==> config.mk <==
export PLATFORM = ihp-sg13g2
export DESIGN_NAME = button_intr_ctrl
export DESIGN_NICKNAME = d
export VERILOG_FILES = /design/src/rtl/button_intr_ctrl_pkg.sv /design/src/rtl/button_debounce.sv /design/src/rtl/button_intr_ctrl.sv
export SDC_FILE = /design/constraint.sdc
export NUM_CORES = 1
export LEC_CHECK = 0
export BUFFER_PORTS_ARGS = -buffer_cell sg13g2_buf_2
export CORE_MARGIN = 20
export CORE_UTILIZATION = 58
export DETAILED_ROUTE_END_ITERATION = 8
export HOLD_SLACK_MARGIN = 0.12
export PLACE_DENSITY = 0.81
export REMOVE_ABC_BUFFERS = 1
export SETUP_SLACK_MARGIN = 0.4
export SLEW_MARGIN = 20
export SYNTH_ARGS = -nofsm -noshare
export SYNTH_HDL_FRONTEND = slang
export SYNTH_SLANG_ARGS = --single-unit
==> constraint.sdc <==
create_clock -name clk -period 3.1 [get_ports clk]
set_input_delay 0.155 -clock clk [delete_from_list [all_inputs] [get_ports clk]]
set_output_delay 0.155 -clock clk [all_outputs]
set_load 0.02 [all_outputs]
==> src/rtl/button_intr_ctrl_pkg.sv <==
// Shared constants and types for the button interrupt front end.
// Bit map of debounced buttons onto the CPU interrupt vector.
package button_intr_ctrl_pkg;

    localparam int unsigned INTR_W = 8;
    localparam int unsigned N_BTN  = 4;

    // 5 ms at 50 MHz
    localparam int unsigned DEFAULT_DEBOUNCE_CYCLES = 250000;

    localparam int unsigned BTN0_INTR = 0;
    localparam int unsigned BTN1_INTR = 1;
    localparam int unsigned BTN2_INTR = 2;
    localparam int unsigned BTN3_INTR = 3;

    localparam int unsigned BTN_INTR_IDX [N_BTN] = '{BTN0_INTR, BTN1_INTR, BTN2_INTR, BTN3_INTR};

    typedef enum logic {
        StStable,
        StCounting
    } db_state_e;

endpackage

==> src/rtl/button_debounce.sv <==
// Two-flop synchroniser plus counting debouncer for one active-low button.
// level is the debounced pressed state; press pulses on the accepting edge of a press.
module button_debounce
    import button_intr_ctrl_pkg::*;
#(
    parameter int unsigned DEBOUNCE_CYCLES = DEFAULT_DEBOUNCE_CYCLES
) (
    input  logic clk,
    input  logic reset,
    input  logic btn_n,
    output logic level,
    output logic press
);

    localparam int unsigned CntW = $clog2(DEBOUNCE_CYCLES);
    localparam logic [CntW-1:0] CntMax = CntW'(DEBOUNCE_CYCLES - 1);

    logic [1:0]      sync_q;
    db_state_e       state_q, state_d;
    logic [CntW-1:0] cnt_q, cnt_d;
    logic            stable_q, stable_d;
    logic            differ;
    logic            flip;

    // stable_q is kept active-high, so compare against the inverted raw level
    assign differ = (~sync_q[1]) != stable_q;

    always_ff @(posedge clk) begin
        if (reset) begin
            sync_q   <= 2'b11;
            state_q  <= StStable;
            cnt_q    <= '0;
            stable_q <= 1'b0;
        end else begin
            sync_q   <= {sync_q[0], btn_n};
            state_q  <= state_d;
            cnt_q    <= cnt_d;
            stable_q <= stable_d;
        end
    end

    always_comb begin
        state_d  = state_q;
        cnt_d    = cnt_q;
        stable_d = stable_q;
        flip     = 1'b0;
        unique case (state_q)
            StStable: begin
                cnt_d = '0;
                if (differ) begin
                    state_d = StCounting;
                    cnt_d   = cnt_q + 1'b1;
                end
            end
            StCounting: begin
                if (!differ) begin
                    state_d = StStable;
                    cnt_d   = '0;
                end else if (cnt_q == CntMax) begin
                    state_d  = StStable;
                    cnt_d    = '0;
                    stable_d = ~stable_q;
                    flip     = 1'b1;
                end else begin
                    cnt_d = cnt_q + 1'b1;
                end
            end
            default: begin
                state_d = StStable;
                cnt_d   = '0;
            end
        endcase
    end

    always_comb begin
        level = stable_q;
        press = flip && !stable_q;
    end

endmodule

==> src/rtl/button_intr_ctrl.sv <==
// Debounced push buttons to sticky, CPU-acknowledged interrupt bits.
// Define INTR_MASK_EN to add the intr_mask port and gate intr/irq_any with it.
module button_intr_ctrl
    import button_intr_ctrl_pkg::*;
#(
    parameter int unsigned DEBOUNCE_CYCLES = DEFAULT_DEBOUNCE_CYCLES
) (
    input  logic              clk,
    input  logic              reset,
    input  logic [N_BTN-1:0]  buttons,
    input  logic [INTR_W-1:0] intr_ack,
`ifdef INTR_MASK_EN
    input  logic [INTR_W-1:0] intr_mask,
`endif
    output logic [INTR_W-1:0] intr,
    output logic [N_BTN-1:0]  btn_level,
    output logic              irq_any
);

    logic [N_BTN-1:0]  press;
    logic [N_BTN-1:0]  pending_q, pending_d;
    logic [INTR_W-1:0] intr_q, intr_d;
    logic              irq_q, irq_d;
    logic              unused_ack;

    assign unused_ack = ^intr_ack[INTR_W-1:N_BTN];

    for (genvar i = 0; i < N_BTN; i++) begin : g_btn
        button_debounce #(
            .DEBOUNCE_CYCLES(DEBOUNCE_CYCLES)
        ) u_debounce (
            .clk  (clk),
            .reset(reset),
            .btn_n(buttons[i]),
            .level(btn_level[i]),
            .press(press[i])
        );
    end

    always_comb begin
        pending_d = '0;
        intr_d    = '0;
        for (int i = 0; i < N_BTN; i++) begin
            // set after clear: a press coinciding with an ack is kept
            pending_d[i] = (pending_q[i] & ~intr_ack[BTN_INTR_IDX[i]]) | press[i];
            intr_d[BTN_INTR_IDX[i]] = pending_d[i];
        end
`ifdef INTR_MASK_EN
        intr_d = intr_d & intr_mask;
`endif
        irq_d = |intr_d;
    end

    always_ff @(posedge clk) begin
        if (reset) begin
            pending_q <= '0;
            intr_q    <= '0;
            irq_q     <= 1'b0;
        end else begin
            pending_q <= pending_d;
            intr_q    <= intr_d;
            irq_q     <= irq_d;
        end
    end

    assign intr    = intr_q;
    assign irq_any = irq_q;

endmodule

Word level (Yosys, flattened, before mapping)
Index checks and enable logic that the tools add are counted.
{"block": "classes", "muxes": 44, "div": 0, "magnitude_cmp": 0, "mul": 0, "n_reduce_logical": 13, "bitwise": 24, "n_addsub": 4, "n_shift": 0, "n_eq_ne": 8}
{"op": "2-to-1 mux 18 bit", "count": 12}
{"op": "one-hot mux 18 bit (2 select lines)", "count": 4}
{"op": "adder 18 x 1 -> 18 bit, second input constant", "count": 4}
{"op": "equality test 18 bit, second input constant", "count": 4}
{"op": "2-to-1 mux 1 bit", "count": 24}
{"op": "NOT 1 bit", "count": 16}
{"op": "AND reduction 3 bit", "count": 4}
{"op": "one-hot mux 1 bit (2 select lines)", "count": 4}
{"op": "AND 1 bit", "count": 4}
{"op": "logical AND 1 bit", "count": 4}
{"op": "logical NOT 1 bit", "count": 4}
{"op": "!= test 1 bit", "count": 4}
{"op": "OR 1 bit", "count": 4}
{"op": "OR reduction 4 bit", "count": 1}
{"block": "totals", "memories": 0, "reg_bits": 97, "latch_bits": 0, "in_bits": 14, "word_cells": 112, "romBits": 0, "ramBits": 0, "output_inout_bits": 13}

Depth between registers and ports, before layout
Gate-level depths: netlist of the first run.
{"block": "logic_depth", "depth_word": 7, "depth_mapped": 8, "depth_no_buf": 5}

By module
Synthesis of the first run repeated with hierarchy kept, for this count alone.
{"block": "hier_totals", "hier_cells": 474, "hier_area_um2": 8549.5}
{"module": "button_debounce", "n_inst": 4, "cells_per_inst": 112, "area_each_um2": 2026.7, "seq_area_each_um2": 1077.8}
{"module": "button_intr_ctrl", "n_inst": 1, "cells_per_inst": 26, "area_each_um2": 442.7, "seq_area_each_um2": 244.9}

Worst setup path after synthesis of the first run
OpenSTA, ideal clock, no wires.
{"block": "synth_timing", "path_kind": "reg-to-reg", "startpoint": "reg g_btn[1].u_debounce.cnt_q[0]", "endpoint": "reg g_btn[1].u_debounce.cnt_q[10]", "path_buffers": 3, "t_arrival_ps": 1028, "setup_time_ps": 122, "path_slack_ps": 1950, "synth_period_minus_slack_ps": 1150, "path_stages_with_launch": 9, "required_time_ps": 2978, "cell_sequence": "dfrbpq_1 buf_8 and4_1 buf_8 and4_1 buf_8 nand4_1 xor2_1 nor2_1"}
{"block": "synth_via", "elab_chain_len": 4, "elab_cells_between_ends": 6, "classes_between": "add/sub (1); eq/ne (1); mux (4)"}
{"element": "start, declared", "line_no": "button_debounce.sv:20", "rtl": "logic [CntW-1:0] cnt_q, cnt_d;"}
{"element": "start signal, assigned", "line_no": "button_debounce.sv:37", "rtl": "cnt_q <= cnt_d;"}
{"element": "adder 18 x 1 -> 18 bit or equality test 18 bit (tied branches)", "line_no": "button_debounce.sv:52, button_debounce.sv:65, button_debounce.sv:59"}
{"element": "2-to-1 mux 18 bit", "line_no": "button_debounce.sv:59", "rtl": "end else if (cnt_q == CntMax) begin"}
{"element": "2-to-1 mux 18 bit", "line_no": "button_debounce.sv:56", "rtl": "if (!differ) begin"}
{"element": "one-hot mux 18 bit (2 select lines) (*)", "line_no": "button_debounce.sv:47", "rtl": "unique case (state_q)"}
Mark *: on every way between the ends. The rest lies on a longest branch, timed or not.
A chain may end at the register's enable or synchronous reset.

Worst setup path in the final report of the first run
{"block": "layout_timing", "startpoint": "reg g_btn[2].u_debounce.cnt_q[0]", "endpoint": "reg g_btn[2].u_debounce.cnt_q[17]"}
{"block": "layout_via", "elab_chain_len": 4, "elab_cells_between_ends": 6, "classes_between": "add/sub (1); eq/ne (1); mux (4)"}
{"element": "start, declared", "line_no": "button_debounce.sv:20"}
{"element": "start signal, assigned", "line_no": "button_debounce.sv:37"}
{"element": "adder 18 x 1 -> 18 bit or equality test 18 bit (tied branches)", "line_no": "button_debounce.sv:52, button_debounce.sv:65, button_debounce.sv:59"}
{"element": "2-to-1 mux 18 bit", "line_no": "button_debounce.sv:59"}
{"element": "2-to-1 mux 18 bit", "line_no": "button_debounce.sv:56"}
{"element": "one-hot mux 18 bit (2 select lines) (*)", "line_no": "button_debounce.sv:47"}
Marked as above.

==> results of run 1 <==
[worst reg2reg max path: cells and delay by family, from the launching register on]
kind	cells	stage delay (ns)
simple gates	4	1.04
flops	1	0.23
[routing by layer]
metal	share of wire, %	track usage [%]	up-vias
Metal4	3.0	0	0
Metal2	57	16.27	1271
Metal5	0	0	-
Metal1	-	-	1677
Metal3	40	8.984	59
[sequential cells by signal, indices dropped and copies added, names as in the netlist]
signal	count
intr	4
g_btn.u_debounce.sync_q	8
g_btn.u_debounce.cnt_q	72
g_btn.u_debounce.level	4
irq_any	1
g_btn.u_debounce.state_q	4
[final cells by class]
class                      instances  area [um2]  share of cell area, %
clock buffer                      17       391.9                  4.225
clock inverter                     3       16.33                 0.1761
inverter                          12       65.32                 0.7042
multi-input combinational        314        3188                  34.37
sequential                        93        4556                  49.12
tie                               97       704.0                  7.590
timing repair buffer              33       353.8                  3.815
[cell usage after synthesis, types with 4 or more instances]
master | count | area [um2]
a21o_1 | 4 | 50.80
a21oi_1 | 4 | 36.29
buf_1 | 19 | 137.9
buf_2 | 8 | 72.58
buf_8 | 6 | 141.5
dfrbpq_1 | 93 | 4556
inv_1 | 12 | 65.32
nand2_1 | 28 | 203.2
nand2b_1 | 7 | 63.50
nand3_1 | 15 | 136.1
nand4_1 | 32 | 348.4
nor2_1 | 95 | 689.5
nor2b_1 | 12 | 108.9
nor3_1 | 7 | 63.50
nor4_1 | 6 | 65.32
or2_1 | 16 | 145.2
xnor2_1 | 22 | 319.3
xor2_1 | 46 | 667.7
[cells by family (layout without fill, tap and decap cells)]
group | count (synthesis) | in the layout | synth area share [%]
XOR/XNOR | 68 | 68 | 12.07
buffers and inverters | 45 | 65 | 5.104
other | 2 | 97 | 0.1775
AO/OA/AOI/OAI | 8 | 8 | 1.065
flip-flops | 93 | 93 | 55.73
AND/OR/NAND/NOR | 237 | 237 | 25.63
multiplexers | 1 | 1 | 0.2219
[power by group through the flow]
stage	Combinational, uW	Sequential [uW]	Clock, uW
after floorplan	20.8	1640	0
after global placement	29.5	1640	0
after detailed placement	29.9	1640	0
after CTS	37.0	1620	692
after global routing	44.5	1620	728
final	38.9	1620	674
[stage by stage]
step	setup slack [ns]	utilization [%]	area (um2)
finish	1.705	68.99	9275
detailed placement	1.710	64.86	8720
global placement	1.759	64.86	8720
CTS	1.647	68.99	9275
floorplan	1.947	-	8513
global route	1.527	68.99	9275
[worst min-delay path by stage]
| stage | from | end | slack [ns] |
|---|---|---|---|
| floorplan | reset | g_btn[1].u_debounce.level$_SDFFE_PP0P_ | 0.21 |
| global placement | g_btn[3].u_debounce.sync_q[0]$_SDFF_PP1_ | g_btn[3].u_debounce.sync_q[1]$_SDFF_PP1_ | 0.27 |
| detailed placement | g_btn[0].u_debounce.sync_q[0]$_SDFF_PP1_ | g_btn[0].u_debounce.sync_q[1]$_SDFF_PP1_ | 0.27 |
| CTS | g_btn[0].u_debounce.sync_q[0]$_SDFF_PP1_ | g_btn[0].u_debounce.sync_q[1]$_SDFF_PP1_ | 0.28 |
| global route | g_btn[0].u_debounce.sync_q[0]$_SDFF_PP1_ | g_btn[0].u_debounce.sync_q[1]$_SDFF_PP1_ | 0.29 |
| finish | g_btn[0].u_debounce.sync_q[0]$_SDFF_PP1_ | g_btn[0].u_debounce.sync_q[1]$_SDFF_PP1_ | 0.28 |
==> impl_metrics.py, run 1 <==
metrics = {
    "run_status": {
        "status": "complete, but fails checks",
        "violations": "fanout limit",
    },
    "clock_network": {
        "htree_levels": 4,
        "clkSinkCount": 93,
        "max-clock-path-buffers": 2,
        "tritoncts": "built",
        "root_buffer": "buf_4",
        "cts_made_buffers": 17,
        "cts-resized-gates": 0,
        "clk_pin_slew_ns": 0.04,
        "cts_setup_buffers": 0,
        "clock_latency_ns": 0.33,
        "cts_hold_buffers": 9,
    },
    "timing": {
        "slew_viol_final": 0,
        "max_clock_freq_mhz": 716.7,
        "slew_headroom_pct": 83.48,
        "worst_pin_slew_ns": 0.4143,
        "skew_ns": 0.004013,
        "period_needed_ns": 1.395,
        "drv_fanout": 1,
        "hold_slack_ns": 0.2829,
        "grt_setup_unrepaired": "no",
        "setup_violations": 0,
        "finalHoldViolCount": 0,
        "fin_tns_setup_ns": 0,
        "fin_crit_sh_pct": 45.01,
    },
    "power": {
        "switching_share_pct": 13.27,
        "power_frac_comb_pct": 1.7,
        "power_uw": 2336,
        "intPower_uw": 2026,
        "clkPwrFrac_pct": 28.9,
        "irDropWorstVdd_uv": 2712,
        "p_leak_uw": 0.3014,
        "powerDensity_mw_per_mm2": 251.9,
        "pwr-share-seq_pct": 69.5,
        "p_switching_uw": 309.9,
    },
    "synth": {
        "synthFlopType": "dfrbpq_1",
        "syn_area_mm2": 0.008176,
        "syn_inst": 454,
        "seq_area_frac_synth_pct": 55.73,
        "synth_seq_cells": 93,
        "synth.avg_cell_area_um2": 18.01,
        "yosys_warnings": 1,
        "ys_types": 28,
    },
    "setup_path": {
        "worstSetupPathType": "register to register",
        "worstPathMaxFanout": 8,
        "reg2reg_depth": 4,
        "worst_ep_required_time_ns": 3.31,
        "crit_buf_inv": 0,
        "end_kind": "register",
        "cp.depth": 4,
        "worst_ep_arrival_time_ns": 1.61,
        "critPathLaunch": "g_btn[2].u_debounce.cnt_q[0]$_SDFF_PP0_",
        "regToRegSetupSlack_ns": 1.70,
        "critPathLaunchType": "register",
        "rr_endpoint": "g_btn[2].u_debounce.cnt_q[17]$_SDFF_PP0_",
        "critPathSlowestCell": "nand4_1",
        "crit_chain": "nand4_1 -> nor3_1 -> or2_1 -> nor2_1",
        "r2r_start": "g_btn[2].u_debounce.cnt_q[0]$_SDFF_PP0_",
        "slowest_delay_ns": 0.38,
        "endpoint": "g_btn[2].u_debounce.cnt_q[17]$_SDFF_PP0_",
        "path_delay_family": "simple AND/OR/NAND/NOR gates",
    },
    "floorplan": {
        "die-width_um": 158.7,
        "die_y_um": 158.7,
        "rows": 30,
        "coreArea_mm2": 0.01344,
        "tap_cells": 0,
        "ios": 27,
        "die_area_mm2": 0.02519,
        "initial_utilization_pct": 60.81,
    },
    "grt": {
        "grt_pass1_vias": 3087,
        "grt_util_all_layers_pct": 6.095,
        "antenna_found_initial": 0,
        "grt_overflow_total": 0,
        "grt_pass1_wl_um": 18070,
        "grt_max_degree": 17,
    },
    "cells_and_area": {
        "diodes": 0,
        "stdcell_count": 569,
        "fillers": 622,
        "syn_to_final_growth_pct": 13.45,
        "layout.nets": 582,
        "post_route_cells_drive_above_1_share_pct": 7.733,
        "final_common_cell": "nor2_1",
        "layout_common_cells": "nor2_1, dfrbpq_1, tiehi",
    },
    "place": {
        "dpl.hpwl_um": 7985,
        "dp_cells": 540,
        "gp_congestion": 0.5144,
        "io_buffers": 18,
    },
    "routing": {
        "wl_metal4_um": 318,
        "drt-metal2-wl_um": 6116,
        "drcViolationCount": 0,
        "drtIter0Drc": 142,
        "via_count": 3007,
        "vias_per_cell": 5.285,
        "detail-route-antenna-nets": 0,
        "drt_first_pass_iters": 4,
        "wirelength_um": 10710,
        "avgRoutedWirePerCell_um": 18.82,
        "wl_metal3_um": 4273,
    },
    "hold_path": {
        "hold_path_depth": 1,
        "hp-class": "register to register",
    },
    "job": {
        "drv_cap": 0,
    },
}
Note: power is estimated with default switching activity, not from simulation.
==> run 2: changes to the inputs <==
--- a/config.mk
+++ b/config.mk
@@ -5,12 +5,13 @@
 export SDC_FILE = /design/constraint.sdc
 export NUM_CORES = 1
 export LEC_CHECK = 0
+export ABC_AREA = 1
 export BUFFER_PORTS_ARGS = -buffer_cell sg13g2_buf_2
 export CORE_MARGIN = 20
 export CORE_UTILIZATION = 58
 export DETAILED_ROUTE_END_ITERATION = 8
 export HOLD_SLACK_MARGIN = 0.12
-export PLACE_DENSITY = 0.81
+export PLACE_DENSITY = 0.82
 export REMOVE_ABC_BUFFERS = 1
 export SETUP_SLACK_MARGIN = 0.4
 export SLEW_MARGIN = 20
==> constraint.sdc (replaced) <==
create_clock -name clk -period 1.4 [get_ports clk]
set_input_delay 0.07 -clock clk [delete_from_list [all_inputs] [get_ports clk]]
set_output_delay 0.07 -clock clk [all_outputs]
set_load 0.02 [all_outputs]
==> run 2 against run 1 <==
  * The run ends with fanout limit, setup timing unresolved
  * Final area is 23% higher
  * Sequential share of layout area shrank 9.2 points
  * Register-to-register slack got worse by 2.1 ns
  * Critical path type unchanged
  * Clock-buffer cell count is the same
==> impl_metrics.py, run 2 <==
metrics = {
    "timing": {
        "grt_setup_unrepaired": "yes",
        "slew_viol_final": 0,
        "worst_pin_slew_ns": 0.2437,
        "setup_violations": 38,
        "finalHoldViolCount": 0,
        "max_clock_freq_mhz": 557.3,
        "period_needed_ns": 1.794,
        "fin_ws_ns": -0.3944,
        "slew_headroom_pct": 90.28,
        "drv_fanout": 1,
        "skew_ns": 0.006574,
        "fin_crit_sh_pct": 128.2,
    },
    "floorplan": {
        "ios": 27,
        "die-width_um": 155.1,
        "coreArea_mm2": 0.01258,
        "tap_cells": 0,
        "die_area_mm2": 0.02407,
        "die_y_um": 155.1,
        "initial_utilization_pct": 61.15,
        "rows": 29,
    },
    "routing": {
        "drt_first_pass_iters": 5,
        "wl_metal3_um": 7770,
        "vias_per_cell": 6.038,
        "drt-metal2-wl_um": 11190,
        "avgRoutedWirePerCell_um": 28.14,
        "drtIter0Drc": 585,
        "drcViolationCount": 0,
        "via_count": 4782,
        "wl_metal4_um": 3311,
        "dr.max_layer_used": "Metal5",
        "wirelength_um": 22290,
        "detail-route-antenna-nets": 0,
    },
    "synth": {
        "synth-xor-area-share_pct": 1.699,
        "syn_area_mm2": 0.007689,
        "seq_area_frac_synth_pct": 59.25,
        "synth_seq_cells": 93,
        "yosys_warnings": 1,
        "yosysMostFrequentCell": "nor2_1",
        "yosys.area_share.simple_pct": 29.78,
        "synth_compound_area_share_pct": 2.570,
        "synth.largest_area_cell": "dfrbpq_1",
        "synth.area.top_cells": "dfrbpq_1, nor2_1, nor3_1, inv_1, nand2_1",
        "synth_comb_area_leader": "simple AND/OR/NAND/NOR gates",
        "ys_types": 26,
        "syn_inst": 471,
        "synthFlopType": "dfrbpq_1",
        "synth_top_area_share_pct": 59.25,
        "synthMuxAreaShare_pct": 0.2360,
        "synth_common_cells": "nor2_1, dfrbpq_1, inv_1",
        "synth.avg_cell_area_um2": 16.33,
    },
    "cells_and_area": {
        "post_route_cells_drive_above_1_share_pct": 33.21,
        "regMostFlops": "g_btn.u_debounce.cnt_q",
        "fillers": 297,
        "finish.utilization_pct": 91.03,
        "layout.nets": 805,
        "reg_top3": "g_btn.u_debounce.cnt_q (72), g_btn.u_debounce.sync_q (8)",
        "register_area_mm2": 0.004572,
        "largest_reg_flops": 72,
        "layout_common_cells": "buf_1, tiehi, dfrbpq_1",
        "diodes": 0,
        "postLayoutCellArea_mm2": 0.01145,
        "syn_to_final_growth_pct": 48.87,
        "multi_input_area_mm2": 0.003215,
        "final_common_cell": "buf_1",
    },
    "setup_path": {
        "critPathLaunchType": "register",
        "crit_top_cell": "nand2_2",
        "critPathSlowestCell": "dfrbpq_1",
        "path_delay_family": "simple AND/OR/NAND/NOR gates",
        "crit_buf_inv": 2,
        "worstPathMaxFanout": 4,
        "worstSetupPathType": "register to register",
        "worst_ep_arrival_time_ns": 1.99,
        "worst_ep_required_time_ns": 1.60,
        "crit_chain": "nand3_1 -> nor2b_2 -> nand2_2 -> nor2b_2 -> nand2_2 -> nor3_2 -> nand2_2 -> nor2b_2 -> nand2_2 -> nor3_2 -> buf_1 -> buf_1 -> nor2_1 -> nor3_1",
        "end_kind": "register",
        "slowest_delay_ns": 0.21,
    },
    "power": {
        "powerDensity_mw_per_mm2": 463.9,
        "irDropWorstVdd_uv": 5137,
        "p_leak_uw": 0.1745,
    },
    "grt": {
        "grt_pass1_wl_um": 25230,
        "grt_max_degree": 17,
        "grt_util_all_layers_pct": 9.119,
        "antenna_found_initial": 0,
        "grt_pass1_vias": 4010,
        "grt_overflow_total": 0,
    },
    "place": {
        "placed_area_mm2": 0.008791,
        "gp_congestion": 0.4981,
        "dpl.hpwl_um": 8635,
        "dpl_worst_slack_ns": -0.1119,
        "io_buffers": 18,
    },
    "hold_path": {
        "hp-class": "input port to register",
    },
    "clock_network": {
        "clk_pin_slew_ns": 0.04,
        "tritoncts": "built",
        "cts_made_buffers": 17,
        "clock_latency_ns": 0.34,
        "max-clock-path-buffers": 2,
        "htree_levels": 4,
        "root_buffer": "buf_4",
        "clkSinkCount": 93,
    },
    "job": {
        "drv_cap": 0,
    },
    "run_status": {
        "violations": "fanout limit, setup timing",
        "status": "complete, but fails checks",
    },
}
[run 2: stage by stage]
stage | TNS (ns) | hold slack [ns] | std cells | total power (uW)
after floorplan | -0.4686 | 0.1227 | 552 | 3683
after global placement | -0.001855 | 0.2036 | 618 | 3707
after detailed placement | -0.6668 | 0.2078 | 618 | 3710
after CTS | -0.5575 | 0.2335 | 751 | 5225
after global routing | -11.55 | 0.2455 | 792 | 5407
final | -7.919 | 0.2672 | 792 | 5310
[run 2: repair_timing]
action,CTS,global route
hold buffers,9,0
pin swaps,35,51
hold endpoints to repair,18,0
resized for setup,118,109
setup endpoints to repair,58,75
setup buffers,104,41
[run 2: cell type report]
| type | instances | share of cell area, % |
|---|---|---|
| clock inverters | 3 | 0.1427 |
| flip-flops and latches | 93 | 39.94 |
| tie cells | 97 | 6.150 |
| multi-input cells | 292 | 28.09 |
| inverters | 70 | 4.185 |
| repair buffers | 220 | 18.07 |
| clock buffers | 17 | 3.424 |
[run 2: path summary, 6_finish.rpt]
kind,cells past startpoint,startpoint,to,slack (ns)
worst min register to register,1,g_btn[3].u_debounce.sync_q[0]$_SDFF_PP1_,g_btn[3].u_debounce.sync_q[1]$_SDFF_PP1_,0.28
worst min-delay path,3,reset,g_btn[1].u_debounce.level$_SDFFE_PP0P_,0.27
worst max register to register,14,g_btn[0].u_debounce.cnt_q[1]$_SDFF_PP0_,g_btn[0].u_debounce.cnt_q[14]$_SDFF_PP0_,-0.39
worst max-delay path,14,g_btn[0].u_debounce.cnt_q[1]$_SDFF_PP0_,g_btn[0].u_debounce.cnt_q[14]$_SDFF_PP0_,-0.39
[run 2: report_power, final]
| part | switching [uW] | internal (uW) |
|---|---|---|
| registers | 6.35 | 3590 |
| clock network | 713 | 870 |
| logic | 90.2 | 43.6 |
[run 2: cells by family after synthesis]
logic type / after synthesis
AOI/OAI and AO/OA: 21
xor gates and xnor gates: 9
buffers and inverters: 84
DFF: 93
muxes: 1
other: 2
and+or+nand+nor: 261
[run 2: per-layer routing]
layer | up-vias | GRT usage, %
Metal3 | 421 | 11.77
Metal5 | - | 0
Metal4 | 11 | 0.5950
Metal1 | 2133 | -
Metal2 | 2217 | 25.99
[run 2: worst register-to-register path, stage by stage, from the launching register on]
cell	delay (ns)
dfrbpq_1	0.21
nand3_1	0.15
nor2b_2	0.11
nand2_2	0.08
nor2b_2	0.09
nand2_2	0.10
nor3_2	0.13
nand2_2	0.09
nor2b_2	0.09
nand2_2	0.08
nor3_2	0.16
buf_1	0.13
buf_1	0.08
nor2_1	0.04
nor3_1	0.11
==> run 3: changes to the inputs <==
--- a/config.mk
+++ b/config.mk
@@ -12,6 +12,7 @@
 export DETAILED_ROUTE_END_ITERATION = 8
 export HOLD_SLACK_MARGIN = 0.12
 export PLACE_DENSITY = 0.82
+export RECOVER_POWER = 100
 export REMOVE_ABC_BUFFERS = 1
 export SETUP_SLACK_MARGIN = 0.4
 export SLEW_MARGIN = 20
==> run 3 against run 2 <==
  * The flow still finishes with violations (fanout limit, setup timing)
  * Critical path type unchanged
  * Critical endpoint unchanged
  * Largest cell class unchanged
  * Combinational power about the same
  * Final area decreased by 0.33%
  * Total power about the same
  * Worst setup slack improved by 0.0037 ns
==> impl_metrics.py, run 3 (synthesized netlist as in run 2, its figures left out) <==
metrics = {
    "routing": {
        "via_count": 4792,
        "vias_per_cell": 6.051,
        "detail-route-antenna-nets": 0,
        "drcViolationCount": 0,
        "drt_first_pass_iters": 5,
        "avgRoutedWirePerCell_um": 28.09,
        "wirelength_um": 22250,
        "drtIter0Drc": 516,
    },
    "floorplan": {
        "die_area_mm2": 0.02407,
        "ios": 27,
        "initial_utilization_pct": 61.15,
        "rows": 29,
        "die_y_um": 155.1,
        "coreArea_mm2": 0.01258,
        "tap_cells": 0,
        "die-width_um": 155.1,
    },
    "clock_network": {
        "tritoncts": "built",
        "clk_pin_slew_ns": 0.04,
        "cts_made_buffers": 17,
        "root_buffer": "buf_4",
        "clkSinkCount": 93,
        "clock_latency_ns": 0.34,
        "max-clock-path-buffers": 2,
        "htree_levels": 4,
    },
    "cells_and_area": {
        "fillers": 310,
        "reg_top3": "g_btn.u_debounce.cnt_q (72), g_btn.u_debounce.sync_q (8)",
        "largest_reg_flops": 72,
        "layout.nets": 805,
        "post_route_cells_drive_above_1_share_pct": 31.19,
        "layout_common_cells": "buf_1, tiehi, dfrbpq_1",
        "syn_to_final_growth_pct": 48.37,
        "diodes": 0,
        "final_common_cell": "buf_1",
        "regMostFlops": "g_btn.u_debounce.cnt_q",
    },
    "setup_path": {
        "worst_ep_required_time_ns": 1.60,
        "worstSetupPathType": "register to register",
        "critPathLaunchType": "register",
        "end_kind": "register",
        "worstPathMaxFanout": 4,
        "worst_ep_arrival_time_ns": 1.99,
    },
    "timing": {
        "setup_violations": 38,
        "slew_viol_final": 0,
        "hold_slack_ns": 0.2508,
        "drv_fanout": 1,
        "fin_tns_setup_ns": -8.056,
        "grt_setup_unrepaired": "yes",
        "max_clock_freq_mhz": 558.4,
        "fin_crit_sh_pct": 127.9,
        "period_needed_ns": 1.791,
        "finalHoldViolCount": 0,
        "fin_ws_ns": -0.3907,
        "slew_headroom_pct": 87.53,
        "skew_ns": 0.006495,
        "worst_pin_slew_ns": 0.3127,
    },
    "power": {
        "intPower_uw": 4499,
        "p_leak_uw": 0.1733,
        "power_frac_comb_pct": 2.5,
        "clkPwrFrac_pct": 29.8,
        "pwr-share-seq_pct": 67.7,
        "irDropWorstVdd_uv": 6045,
        "switching_share_pct": 15.21,
        "p_switching_uw": 807.1,
        "powerDensity_mw_per_mm2": 465.1,
    },
    "grt": {
        "gr-usage-metal2_pct": 25.99,
        "grt-busiest-layer": "Metal2",
        "grt_pass1_vias": 4010,
        "grt_util_all_layers_pct": 9.119,
        "grt_use_metal4_pct": 0.5950,
        "grt_max_degree": 17,
        "use_metal3_pct": 11.77,
        "grt_overflow_total": 0,
        "grt_pass1_wl_um": 25230,
        "antenna_found_initial": 0,
    },
    "place": {
        "dpl.hpwl_um": 8635,
        "gp_congestion": 0.4981,
        "io_buffers": 18,
    },
    "run_status": {
        "status": "complete, but fails checks",
        "violations": "fanout limit, setup timing",
    },
    "hold_path": {
        "hp-class": "input port to register",
    },
    "job": {
        "drv_cap": 0,
    },
}
-- run 3: changes by cell type in the layout (fill, tap and decap cells not counted) --
cell and change:
buf_1 +12, nand2_2 -1, nand2b_2 -2, buf_2 -12
inv_1 +1, nand2_1 +1, inv_2 -1, nand2b_1 +2
-- run 3: timing repair --
action | CTS | global route
pin swaps | 35 | 51
setup buffers | 104 | 41
hold buffers | 9 | 0
resized for setup | 118 | 109
setup endpoints to repair | 58 | 75
hold endpoints to repair | 18 | 0
-- run 3: power groups by stage --
stage               clock network [uW]  logic, uW  registers (uW)
floorplan                            0       53.1            3630
global placement                     0       77.0            3630
detailed placement                   0       79.1            3630
CTS                               1530        104            3590
global route                      1670        142            3590
finish                            1580        131            3590
-- run 3: cell type report --
class                   instances  area [um2]  area share [%]
clock buffers                  17       391.9           3.435
clock inverters                 3       16.33          0.1431
inverters                      70       477.2           4.183
multi-input cells             292        3201           28.05
flip-flops and latches         93        4572           40.08
tie cells                      97       704.0           6.171
repair buffers                220        2047           17.94
-- run 3: routing by layer --
layer   routed length [um]  vias up
Metal5                  21        -
Metal4                3361        7
Metal3                7744      439
Metal2               11120     2210
Metal1                   -     2136
-- run 3: final timing paths --
| path | start | end | slack [ns] | cells past startpoint |
|---|---|---|---|---|
| max | g_btn[0].u_debounce.cnt_q[1]$_SDFF_PP0_ | g_btn[0].u_debounce.cnt_q[14]$_SDFF_PP0_ | -0.39 | 14 |
| max reg2reg | g_btn[0].u_debounce.cnt_q[1]$_SDFF_PP0_ | g_btn[0].u_debounce.cnt_q[14]$_SDFF_PP0_ | -0.39 | 14 |
| min reg2reg | g_btn[2].u_debounce.sync_q[0]$_SDFF_PP1_ | g_btn[2].u_debounce.sync_q[1]$_SDFF_PP1_ | 0.28 | 1 |
| min | reset | g_btn[1].u_debounce.level$_SDFFE_PP0P_ | 0.25 | 3 |
-- run 3: per-stage QoR --
step / std cells / total power (uW) / worst slack (ns) / util [%] / instance area [um2]
floorplan: 552 / 3683 / -0.08991 / - / 8277
global placement: 618 / 3707 / -0.001855 / 69.90 / 8791
detailed placement: 618 / 3710 / -0.1119 / 69.90 / 8791
CTS: 751 / 5225 / -0.07676 / 84.36 / 10610
global route: 792 / 5405 / -0.5246 / 90.72 / 11410
finish: 792 / 5306 / -0.3907 / 90.72 / 11410
-- run 3: critical path, cell delays in order (launching register included) --
cell and delay (ns):
dfrbpq_1 0.21, nand3_1 0.14, nor2b_2 0.12, nand2_2 0.08
nor2b_2 0.09, nand2_2 0.09, nor3_2 0.14, nand2_2 0.09
nor2b_2 0.09, nand2_2 0.08, nor3_2 0.16, buf_1 0.13
buf_1 0.08, nor2_1 0.04, nor3_1 0.11
